[src/rtl/signal_cross_pkg.sv]
// -----------------------------------------------------------------------------
// signal_cross_pkg -- shared fpu package for the crossover signal block.
//
// Provides:
//   FP_W        float width (IEEE-754 single)
//   FP_NAN_EXP  all-ones exponent that marks Inf/NaN
//   state_e     trend state encoding, which is also the trend output encoding
//   is_nan()    NaN test: exponent all ones, mantissa nonzero
// -----------------------------------------------------------------------------
package signal_cross_pkg;

  localparam int         FP_W       = 32;
  localparam int         FP_EXP_W   = 8;
  localparam int         FP_MAN_W   = 23;
  localparam logic [7:0] FP_NAN_EXP = 8'hFF;

  typedef enum logic [1:0] {
    ST_UNPRIMED = 2'b00,
    ST_ABOVE    = 2'b01,
    ST_BELOW    = 2'b10
  } state_e;

  function automatic logic is_nan(input logic [FP_W-1:0] f);
    return (f[FP_W-2 -: FP_EXP_W] == FP_NAN_EXP) && (f[FP_MAN_W-1:0] != '0);
  endfunction

endpackage

[src/rtl/signal_cross_fp_gt.sv]
// -----------------------------------------------------------------------------
// fp_gt -- combinational IEEE-754 single "greater than" (f1 > f2).
//
// Ports:
//   f1  input  [31:0]  left operand
//   f2  input  [31:0]  right operand
//   gt  output         1 when f1 > f2
//
// NaN operands are screened out by the caller. +0 and -0 compare equal, so
// neither is greater than the other. Inf orders naturally through the
// sign-magnitude rule.
// -----------------------------------------------------------------------------
module fp_gt
  import signal_cross_pkg::*;
(
  input  logic [FP_W-1:0] f1,
  input  logic [FP_W-1:0] f2,
  output logic            gt
);

  logic              s1, s2;
  logic [FP_W-2:0]   m1, m2;
  logic              both_zero;

  assign s1 = f1[FP_W-1];
  assign s2 = f2[FP_W-1];
  assign m1 = f1[FP_W-2:0];
  assign m2 = f2[FP_W-2:0];
  assign both_zero = (m1 == '0) && (m2 == '0);

  // Sign-magnitude ordering: for two negatives the larger magnitude is the
  // smaller value.
  always_comb begin
    if (both_zero)       gt = 1'b0;
    else if (s1 != s2)   gt = s2;
    else if (!s1)        gt = (m1 > m2);
    else                 gt = (m1 < m2);
  end

endmodule

[src/rtl/signal_cross.sv]
// -----------------------------------------------------------------------------
// signal_cross -- fast/slow indicator crossover detector.
//
// Each accepted sample (in_valid && in_ready) is classified as IGNORE (NaN on
// either input), HOLD (bitwise equal) or GT/LT via fp_gt. A three-state FSM
// (UNPRIMED/ABOVE/BELOW) tracks the relation; BELOW->ABOVE raises a buy event,
// ABOVE->BELOW a sell event. Events are registered (latency 1) and held until
// the consumer takes them.
//
// Parameters:
//   COOLDOWN  samples for which events are suppressed after an event (1..255);
//             used only when SIGNAL_CROSS_COOLDOWN_EN is defined.
// Ports:
//   clk        input        clock, rising edge
//   rst_n      input        asynchronous active-low reset
//   in_valid   input        sample present on fast/slow
//   in_ready   output       sample can be accepted this cycle
//   fast       input  [31]  fast indicator (IEEE-754 single)
//   slow       input  [31]  slow indicator (IEEE-754 single)
//   sig_valid  output       event pending
//   sig_ready  input        consumer takes the event this cycle
//   sig_buy    output       pending event is a buy
//   sig_sell   output       pending event is a sell
//   trend      output [1:0] 00 UNPRIMED, 01 ABOVE, 10 BELOW
//
// Configuration macro: SIGNAL_CROSS_COOLDOWN_EN enables the event cooldown
// counter; without it every crossing is emitted.
// -----------------------------------------------------------------------------
module signal_cross
  import signal_cross_pkg::*;
#(
  parameter int COOLDOWN = 4
) (
  input  logic            clk,
  input  logic            rst_n,
  input  logic            in_valid,
  output logic            in_ready,
  input  logic [FP_W-1:0] fast,
  input  logic [FP_W-1:0] slow,
  output logic            sig_valid,
  input  logic            sig_ready,
  output logic            sig_buy,
  output logic            sig_sell,
  output logic [1:0]      trend
);

  if (COOLDOWN < 1 || COOLDOWN > 255) begin : g_bad_cooldown
    $error("signal_cross: COOLDOWN must be in 1..255");
  end

  state_e state_q, state_d;
  logic   sig_valid_q, sig_valid_d;
  logic   sig_buy_q, sig_buy_d;
  logic   sig_sell_q, sig_sell_d;

  logic   gt;
  logic   accept;
  logic   classify;
  logic   cross_buy, cross_sell;
  logic   fire;

  fp_gt u_fp_gt (
    .f1 (fast),
    .f2 (slow),
    .gt (gt)
  );

  // A pending event blocks new samples unless it is consumed this cycle, so
  // an event can never be overwritten before it is seen.
  assign in_ready = !sig_valid_q || sig_ready;
  assign accept   = in_valid && in_ready;
  assign classify = accept && !is_nan(fast) && !is_nan(slow) && (fast != slow);

  // NOTE: every signal driven here gets a default first, so no path can leave
  // it unassigned and infer a latch.
  always_comb begin
    state_d    = state_q;
    cross_buy  = 1'b0;
    cross_sell = 1'b0;
    if (classify) begin
      unique case (state_q)
        ST_UNPRIMED: state_d = gt ? ST_ABOVE : ST_BELOW;
        ST_ABOVE: if (!gt) begin
          state_d    = ST_BELOW;
          cross_sell = 1'b1;
        end
        ST_BELOW: if (gt) begin
          state_d   = ST_ABOVE;
          cross_buy = 1'b1;
        end
        default: state_d = ST_UNPRIMED;
      endcase
    end
  end

`ifdef SIGNAL_CROSS_COOLDOWN_EN
  logic [7:0] cd_cnt_q, cd_cnt_d;

  // The counter value seen at acceptance decides suppression; the state
  // transition happens regardless.
  always_comb begin
    fire     = (cross_buy || cross_sell) && (cd_cnt_q == 8'd0);
    cd_cnt_d = cd_cnt_q;
    if (fire)                           cd_cnt_d = 8'(COOLDOWN);
    else if (accept && cd_cnt_q != 8'd0) cd_cnt_d = cd_cnt_q - 8'd1;
  end

  always_ff @(posedge clk or negedge rst_n) begin
    if (!rst_n) cd_cnt_q <= 8'd0;
    else        cd_cnt_q <= cd_cnt_d;
  end
`else
  assign fire = cross_buy || cross_sell;
`endif

  // A new event wins over clearing: a handshake edge that also produces an
  // event reloads the output register instead of emptying it.
  always_comb begin
    sig_valid_d = sig_valid_q;
    sig_buy_d   = sig_buy_q;
    sig_sell_d  = sig_sell_q;
    if (fire) begin
      sig_valid_d = 1'b1;
      sig_buy_d   = cross_buy;
      sig_sell_d  = cross_sell;
    end else if (sig_valid_q && sig_ready) begin
      sig_valid_d = 1'b0;
      sig_buy_d   = 1'b0;
      sig_sell_d  = 1'b0;
    end
  end

  // NOTE: state registers use non-blocking assignments so every flop samples
  // the pre-edge values, independent of block ordering.
  always_ff @(posedge clk or negedge rst_n) begin
    if (!rst_n) begin
      state_q     <= ST_UNPRIMED;
      sig_valid_q <= 1'b0;
      sig_buy_q   <= 1'b0;
      sig_sell_q  <= 1'b0;
    end else begin
      state_q     <= state_d;
      sig_valid_q <= sig_valid_d;
      sig_buy_q   <= sig_buy_d;
      sig_sell_q  <= sig_sell_d;
    end
  end

  assign sig_valid = sig_valid_q;
  assign sig_buy   = sig_buy_q;
  assign sig_sell  = sig_sell_q;
  assign trend     = state_q;

endmodule

[config.mk]
export PLATFORM = ihp-sg13g2
export DESIGN_NAME = signal_cross
export DESIGN_NICKNAME = d
export VERILOG_FILES = /design/src/rtl/signal_cross_pkg.sv /design/src/rtl/signal_cross_fp_gt.sv /design/src/rtl/signal_cross.sv
export SDC_FILE = /design/constraint.sdc
export NUM_CORES = 1
export LEC_CHECK = 0
export BUFFER_PORTS_ARGS = -buffer_cell sg13g2_buf_2
export CAP_MARGIN = 40
export CORE_MARGIN = 24
export CORE_UTILIZATION = 51
export CTS_CLUSTER_DIAMETER = 30
export CTS_CLUSTER_SIZE = 7
export DETAILED_ROUTE_END_ITERATION = 16
export PLACE_DENSITY = 0.82
export SKIP_LAST_GASP = 1
export SYNTH_ARGS = -nofsm -noshare
export SYNTH_HDL_FRONTEND = slang
export SYNTH_SLANG_ARGS = --single-unit
export TNS_END_PERCENT = 100
[constraint.sdc]
create_clock -name clk -period 2.1 [get_ports clk]
set_clock_uncertainty 0.1 [all_clocks]
set_input_delay 0.21 -clock clk [delete_from_list [all_inputs] [get_ports clk]]
set_output_delay 0.21 -clock clk [all_outputs]
set_load 0.1 [all_outputs]
==> metrics.txt, run 1 <==
cell area after synthesis=approximately 0.0026 sq mm; share of layout cells above drive strength 1=26.5%; Critical Path Most Common Cell=nand4_1; final setup margin=0.263 ns; drt total wl=about 7.3 mm; final number of setup-violating endpoints=0; number of gates resized after cts=0; CP Capture Type=register; Starting Density=between 50% and 60%; Post-CTS Hold Buffers=0; Unique masters post-synth=30; H-Tree Depth=1; R2R Path Start=sig_valid$_DFFE_PN0P_; TNS Setup=0 ns; crit path to=sig_sell$_DFFE_PN0P_; max-fanout violation count=0; DIE HEIGHT=~120 um; commonest non-fill, non-tap cell in the layout=buf_2; TritonRoute pass-1 iters=4; reg-to-reg slack, setup=about 0.73 ns; Tcrit/Tclk final=87.5%; critical path depth=11; DRT iter0 DRCs=114; power per cell area=about 230 mW/mm^2; Inserted Diodes=0; Worst VDD drop=2.90 mV; post-synth top area share=9.38%; Syn-to-layout area delta=25.8%; Worst path top cell family by delay=simple AND/OR/NAND/NOR gates; Metal4 wire len=190 um; post-CTS setup buffers=0; most frequent cells in the layout=buf_2 (73), nand2b_1 (23), inv_1 (23); Die Width=120 um; Layout fillers=282; Seq/Total Area, Yosys=9.38%; Mapped Nets=304; crit path cell chain=buf_2, buf_1, nor4_2, nand4_1, o21ai_1, nand4_1, nand2b_1, nor4_1, mux2_1, nor3_1, a21o_1; CP Buf/Inv Count=2; max layer used=Metal4; global router's overall resource usage=6.95%; Period minus WS final=1.84 ns; Hold Crit Class=in -> async; drt via density=around 6.1; Metal3 wire len=roughly 3.2 mm; I/O Pins=74; Yosys warning total=1; Final Util=between 60% and 70%; initial antenna violation count=0; # Max-Cap Violations=0; row cnt=18; Main synth FF type=dfrbpq_1; Crit Path Category=in -> reg; Critical Path Source Type=primary input; Slowest-stage cell, CP=nand4_1; first-pass GRT wire length=11.5 mm; dpl hpwl=approximately 6.6 mm; slew of the pin with the lowest slew margin=~0.3 ns; Seq cells post-synth=5; DRC viols=0; gr ovfl total=0; Metal2 wire length=3.94 mm; largest net degree at the start of global routing=9; top achievable clock speed=approximately 540 MHz; Clock Sinks=5; worst-skew pair later-pin latency=0.15 ns; status=completed; vias in the first global route=1906; FF-to-FF End=sig_sell$_DFFE_PN0P_; leakage=112 nW; Clock Pin Slew Worst Setup and Hold Paths=0.03 ns; max_slew headroom=between 80% and 90%; GPL Wtd Cong=0.536; # Taps=0; CP required=2.04 ns; slowest stage delay, CP=0.23 ns; ranking of synthesized cells by area=dfrbpq_1 (9.4%), nor4_1 (8.8%), nand2b_1 (8.0%); Avg WL per Cell=23.4 um; Root Driver=buf_4; Die Area=0.0143 sq mm; Buffers on Ports=between 70 and 80; DRT antenna net count=0; FF/Latch Area=245 sq um; Worst EP arrival=roughly 1.8 ns; largest fanout on the critical path=8; synthesized area per cell=11.1 sq um; post-synth top area cell=dfrbpq_1; final hold vios=0; Final nets=about 380; Multi-input gate area=between 0.002 and 0.0025 sq mm; core area=0.00487 sq mm; Via Count=1921; Post-Synthesis Cells=approximately 240; worst setup path start=fast[21]; Max Slew Vio Count=0; CTS tree=built; total CTS buffers=3; reg2reg path depth=7; DP Worst Slack=0.110 ns; unrepaired setup endpoints after global routing=no; Longest Clk Path Bufs=2
[worst min path at each step]
stage / from / to / depth (start not counted)
after floorplan: rst_n / sig_buy$_DFFE_PN0P_ / 0
after global placement: sig_buy$_DFFE_PN0P_ / sig_buy$_DFFE_PN0P_ / 2
after detailed placement: sig_buy$_DFFE_PN0P_ / sig_buy$_DFFE_PN0P_ / 2
after CTS: rst_n / sig_valid$_DFFE_PN0P_ / 1
after global routing: rst_n / sig_valid$_DFFE_PN0P_ / 1
final: rst_n / sig_valid$_DFFE_PN0P_ / 1
[worst register-to-register path, stage by stage, from the launching register on]
cell and delay, ns:
dfrbpq_1 0.18, nand2b_1 0.08, nand4_1 0.22, nand2b_1 0.19, nor4_1 0.14, mux2_1 0.16, nor3_1 0.07, a21o_1 0.12
[metrics by stage]
step / cells / power, W / hold WS, ns / cell area (sq um)
floorplan: 236 / 0.000536 / 0.207 / 2610
global placement: 309 / 0.000671 / 0.210 / 3240
detailed placement: 309 / 0.000681 / 0.233 / 3240
CTS: 313 / 0.000760 / 0.165 / 3280
global route: 313 / 0.000806 / 0.163 / 3280
finish: 313 / 0.000761 / 0.166 / 3280
[state kept, by name (all words and copies together) (netlist names)]
register	flops
trend	2
sig_valid	1
sig_sell	1
sig_buy	1
[cell families after synthesis]
family,synth area share [%]
multiplexers,1.39
AO/OA/AOI/OAI,20.4
AND/OR/NAND/NOR,52.3
flip-flops,9.38
buffers and inverters,6.60
XOR/XNOR,10.0
[Yosys cell counts (4+ instances only)]
master / count
nand2b_1: 23
inv_1: 22
nor2b_1: 22
nor4_1: 21
o21ai_1: 20
a21oi_1: 15
nand4_1: 12
nand2_1: 11
xor2_1: 11
nor2_1: 10
a221oi_1: 9
nor3_1: 9
xnor2_1: 7
nand3b_1: 6
dfrbpq_1: 5
a21o_1: 4
[power breakdown]
group / switching [W] / internal [W]
sequential: 0.0000265 / 0.000187
clock: 0.0000242 / 0.0000533
combinational: 0.000319 / 0.000152
[layer usage]
| metal | track usage [%] | up-vias |
|---|---|---|
| Metal1 | - | 1020 |
| Metal2 | 17.9 | 856 |
| Metal4 | 0 | 0 |
| Metal5 | 0 | - |
| Metal3 | 10.7 | 45 |
[layout make-up]
class | count | area share [%]
timing repair buffer | 74 | 20.4
multi-input combinational | 207 | 66.8
clock inverter | 1 | 0.166
clock buffer | 3 | 1.33
inverter | 23 | 3.87
sequential | 5 | 7.46
(Power assumes the default switching activity.)
==> run 2: changes to the inputs <==
- CAP_MARGIN: 40 -> 20
- CTS_BUF_LIST: unset -> sg13g2_buf_8 sg13g2_buf_16
- PLACE_DENSITY: 0.82 -> 0.84
==> metrics.txt, run 2 (same netlist as run 1, synthesis figures left out) <==
Hold Crit Class=in -> async (unchanged); worst-skew pair later-pin latency=0.12 ns (was 0.15 ns); CP Capture Type=register (unchanged); # Taps=0 (unchanged); TNS Setup=0 ns (unchanged); reg2reg path depth=7 (unchanged); max_slew headroom=87.1% (was 87.8%); CP required=2.00 ns (was 2.04 ns); Tcrit/Tclk final=88.3% (was 87.5%); vias in the first global route=1906 (unchanged); Flop pwr share=26.2% (was 28.0%); drt via density=6.00 (was 6.14); Buffers on Ports=73 (unchanged); global router's overall resource usage=6.87% (was 6.95%); I/O Pins=74 (unchanged); hold slack=0.206 ns (was 0.166 ns); slowest stage delay, CP=0.24 ns (was 0.23 ns); Critical Path Source Type=primary input (unchanged); Logic pwr share=56.9% (was 61.8%); Post-CTS Hold Buffers=0 (unchanged); Largest register FFs=2 (unchanged); slew of the pin with the lowest slew margin=0.323 ns (was 0.307 ns); Starting Density=53.7% (unchanged); fin cells=313 (unchanged); Worst EP arrival=1.76 ns (was 1.78 ns); Inserted Diodes=0 (unchanged); Clock Sinks=5 (unchanged); Clock power frac=16.9% (was 10.2%); max-fanout violation count=0 (unchanged); Die Area=0.0143 sq mm (unchanged); final number of setup-violating endpoints=0 (unchanged); share of layout cells above drive strength 1=26.5% (unchanged); DRT iter0 DRCs=112 (was 114); drt total wl=7.28 mm (was 7.33 mm); Max Slew Vio Count=0 (unchanged); gr ovfl total=0 (unchanged); power per cell area=246 mW/mm^2 (was 232 mW/mm^2); Critical Path Most Common Cell=nand4_1 (unchanged); number of gates resized after cts=0 (unchanged); Slowest-stage cell, CP=nand4_1 (unchanged); Internal=0.000445 W (was 0.000392 W); final hold vios=0 (unchanged); largest fanout on the critical path=8 (unchanged); top achievable clock speed=539 MHz (was 544 MHz); row cnt=18 (unchanged); Longest Clk Path Bufs=2 (unchanged); Period minus WS final=1.86 ns (was 1.84 ns); Switching Fraction=45.5% (was 48.5%); Final nets=382 (unchanged); Clock Pin Slew Worst Setup and Hold Paths=0.02 ns (was 0.03 ns); CTS tree=built (unchanged); post-CTS setup buffers=0 (unchanged); core area=0.00487 sq mm (unchanged); Worst VDD drop=3.49 mV (was 2.90 mV); DRT antenna net count=0 (unchanged); initial antenna violation count=0 (unchanged); unrepaired setup endpoints after global routing=no (unchanged); first-pass GRT wire length=11.3 mm (was 11.5 mm); Net Switching=0.000371 W (was 0.000369 W); total power=0.000816 W (was 0.000761 W); Root Driver=buf_8 (was buf_4); DIE HEIGHT=120 um (unchanged); Via Count=1877 (was 1921); commonest non-fill, non-tap cell in the layout=buf_2 (unchanged); status=completed (unchanged); H-Tree Depth=1 (unchanged); crit path cell chain=buf_2, buf_1, nor4_2, nand4_1, o21ai_1, nand4_1, nand2b_1, nor4_1, mux2_1, nor3_1, a21o_1 (unchanged); largest net degree at the start of global routing=9 (unchanged); GPL Wtd Cong=0.546 (was 0.536); Crit Path Category=in -> reg (unchanged); Die Width=120 um (unchanged); leakage=111 nW (was 112 nW); placed cells=309 (unchanged); Avg WL per Cell=23.3 um (was 23.4 um); dpl hpwl=6.43 mm (was 6.55 mm); TritonRoute pass-1 iters=4 (unchanged); # Max-Cap Violations=0 (unchanged); DRC viols=0 (unchanged); Syn-to-layout area delta=26.8% (was 25.8%); most frequent cells in the layout=buf_2 (73), nand2b_1 (23), inv_1 (23) (unchanged); total CTS buffers=3 (unchanged)
-- run 2: final timing paths --
kind / slack, ns / startpoint / endpoint
worst min-delay path: 0.21 / rst_n / sig_valid$_DFFE_PN0P_
worst max register to register: 0.76 / sig_valid$_DFFE_PN0P_ / sig_sell$_DFFE_PN0P_
max in group asynchronous: 1.67 / rst_n / sig_sell$_DFFE_PN0P_
worst max-delay path: 0.24 / fast[21] / sig_sell$_DFFE_PN0P_
worst min register to register: 0.21 / sig_buy$_DFFE_PN0P_ / sig_buy$_DFFE_PN0P_
min in group clk: 0.21 / sig_buy$_DFFE_PN0P_ / sig_buy$_DFFE_PN0P_
-- run 2: through the flow --
step	utilization (%)	setup slack (ns)	cell area, sq um
floorplan	-	0.0342	2610
global placement	66.5	0.182	3240
detailed placement	66.5	0.130	3240
CTS	68.0	0.251	3310
global route	68.0	0.0779	3310
finish	68.0	0.245	3310
-- run 2: cell type report --
| class | count | area, sq um |
|---|---|---|
| clock buffers | 3 | 70.8 |
| clock inverters | 1 | 5.44 |
| fillers | 284 | 1550 |
| inverters | 23 | 127 |
| multi-input cells | 207 | 2190 |
| flip-flops and latches | 5 | 245 |
| repair buffers | 74 | 670 |
-- run 2: power by group through the flow --
stage               registers, W  logic [W]  clock network [W]
detailed placement      0.000215   0.000462                  0
global placement        0.000214   0.000456                  0
floorplan               0.000350   0.000186                  0
global route            0.000220   0.000497           0.000145
finish                  0.000214   0.000464           0.000138
CTS                     0.000215   0.000463           0.000140
-- run 2: worst max-delay path, delay by kind of cell --
kind	cells	cell delay (ns)
AOI/OAI and AO/OA	2	0.25
and+or+nand+nor	6	0.94
muxes	1	0.16
buffers and inverters	2	0.20
-- run 2: metal layers --
layer / routed length [um] / global-route usage, % / share of wire [%]
Metal5: 0 / 0 / 0
Metal3: 3270 / 10.6 / 45
Metal2: 3840 / 17.7 / 53
Metal4: 168 / 0 / 2.3
==> run 3: changes to the inputs <==
- CORE_UTILIZATION: 51 -> 40
- CTS_BUF_LIST: sg13g2_buf_8 sg13g2_buf_16 -> unset
- PLACE_DENSITY: 0.84 -> 0.69
==> metrics.txt, run 3 (same netlist as run 1, synthesis figures left out) <==
fin cells=313 (unchanged); power per cell area=229 mW/mm^2 (was 246 mW/mm^2); DP Worst Slack=0.0806 ns (was 0.130 ns); # Max-Cap Violations=0 (unchanged); drt total wl=7.44 mm (was 7.28 mm); Flop pwr share=28.4% (was 26.2%); drt via density=6.03 (was 6.00); max-fanout violation count=0 (unchanged); Worst EP arrival=1.80 ns (was 1.76 ns); Buffers on Ports=73 (unchanged); TNS Setup=0 ns (unchanged); Hold Crit Class=in -> async (unchanged); Longest Clk Path Bufs=2 (unchanged); worst-skew pair later-pin latency=0.15 ns (was 0.12 ns); Clock Pin Slew Worst Setup and Hold Paths=0.03 ns (was 0.02 ns); Final Util=53.9% (was 68.0%); largest fanout on the critical path=7 (was 8); DRC viols=0 (unchanged); TritonRoute pass-1 iters=4 (unchanged); vias in the first global route=1971 (was 1906); largest net degree at the start of global routing=8 (was 9); Syn-to-layout area delta=25.8% (was 26.8%); CP Capture Type=register (unchanged); commonest non-fill, non-tap cell in the layout=buf_2 (unchanged); Net Switching=0.000361 W (was 0.000371 W); Root Driver=buf_4 (was buf_8); total CTS buffers=3 (unchanged); Logic pwr share=61.5% (was 56.9%); GPL Wtd Cong=0.535 (was 0.546); row cnt=20 (was 18); Switching Fraction=47.9% (was 45.5%); placed cells=309 (unchanged); Via Count=1887 (was 1877); CTS tree=built (unchanged); max_slew headroom=88.6% (was 87.1%); DIE HEIGHT=129 um (was 120 um); leakage=185 nW (was 111 nW); Worst VDD drop=2.44 mV (was 3.49 mV); Crit Path Category=in -> reg (unchanged); status=completed (unchanged); # Taps=0 (unchanged); core area=0.00610 sq mm (was 0.00487 sq mm); final setup margin=0.240 ns (was 0.245 ns); initial antenna violation count=0 (unchanged); final number of setup-violating endpoints=0 (unchanged); unrepaired setup endpoints after global routing=no (unchanged); Clock Sinks=5 (unchanged); DRT antenna net count=0 (unchanged); Max Slew Vio Count=0 (unchanged); Avg WL per Cell=23.8 um (was 23.3 um); Largest register FFs=2 (unchanged); CP required=2.04 ns (was 2.00 ns); post-CTS setup buffers=0 (unchanged); final hold vios=0 (unchanged); gr ovfl total=0 (unchanged); I/O Pins=74 (unchanged); global router's overall resource usage=6.04% (was 6.87%); H-Tree Depth=1 (unchanged); slew of the pin with the lowest slew margin=0.285 ns (was 0.323 ns); Die Width=129 um (was 120 um); Period minus WS final=1.86 ns (about the same); DRT iter0 DRCs=155 (was 112); Tcrit/Tclk final=88.6% (was 88.3%); Starting Density=42.8% (was 53.7%); Critical Path Source Type=primary input (unchanged); first-pass GRT wire length=11.6 mm (was 11.3 mm); Internal=0.000392 W (was 0.000445 W); Post-CTS Hold Buffers=0 (unchanged); dpl hpwl=6.63 mm (was 6.43 mm); Inserted Diodes=0 (unchanged); Die Area=0.0166 sq mm (was 0.0143 sq mm); Clock power frac=10.1% (was 16.9%); reg2reg path depth=7 (unchanged); most frequent cells in the layout=buf_2 (73), nand2b_1 (23), inv_1 (23) (unchanged); share of layout cells above drive strength 1=26.5% (unchanged); Final nets=382 (unchanged); total power=0.000753 W (was 0.000816 W); number of gates resized after cts=0 (unchanged); top achievable clock speed=537 MHz (was 539 MHz)
-- run 3: changes by cell type in the layout (fill, tap and decap cells not counted) --
cell	previous run	this run
buf_8	3	0
buf_4	0	3
-- run 3: cell type report --
cell class                      count  area [sq um]
Inverter                           23           127
Clock buffer                        3          43.5
Sequential cell                     5           245
Fill cell                         397          2810
Multi-Input combinational cell    207          2190
Clock inverter                      1          5.44
Timing Repair Buffer               74           670
-- run 3: power groups by stage --
stage | combinational (W) | clock (W) | sequential (W)
final | 0.000463 | 0.0000762 | 0.000214
after global routing | 0.000497 | 0.0000830 | 0.000219
after CTS | 0.000463 | 0.0000779 | 0.000215
after detailed placement | 0.000462 | 0 | 0.000216
after global placement | 0.000460 | 0 | 0.000215
after floorplan | 0.000186 | 0 | 0.000350
-- run 3: path summary, 6_finish.rpt --
path	from	end	slack [ns]
worst max-delay path	fast[21]	sig_sell$_DFFE_PN0P_	0.24
worst min-delay path	rst_n	sig_valid$_DFFE_PN0P_	0.17
worst max register to register	sig_valid$_DFFE_PN0P_	sig_sell$_DFFE_PN0P_	0.70
worst min register to register	sig_buy$_DFFE_PN0P_	sig_buy$_DFFE_PN0P_	0.22
max in group asynchronous	rst_n	trend[1]$_DFFE_PN0P_	1.71
min in group clk	sig_buy$_DFFE_PN0P_	sig_buy$_DFFE_PN0P_	0.22
-- run 3: per-layer routing --
metal / global-route usage (%) / routed length [um] / up-vias
Metal1: - / - / 1020
Metal2: 14.9 / 3850 / 834
Metal3: 9.84 / 3480 / 33
Metal4: 0 / 107 / 0
Metal5: 0 / 0 / -
-- run 3: stage by stage --
step	instance area (sq um)	hold WS (ns)
2_1_floorplan	2610	0.207
3_3_place_gp	3240	0.213
3_5_place_dp	3240	0.215
4_1_cts	3280	0.166
5_1_grt	3280	0.166
6_report	3280	0.165
-- run 3: critical path: stages --
cell and delay, ns:
buf_2 0.07, buf_1 0.12, nor4_2 0.14, nand4_1 0.19, o21ai_1 0.14, nand4_1 0.25, nand2b_1 0.19, nor4_1 0.16
mux2_1 0.17, nor3_1 0.05, a21o_1 0.11
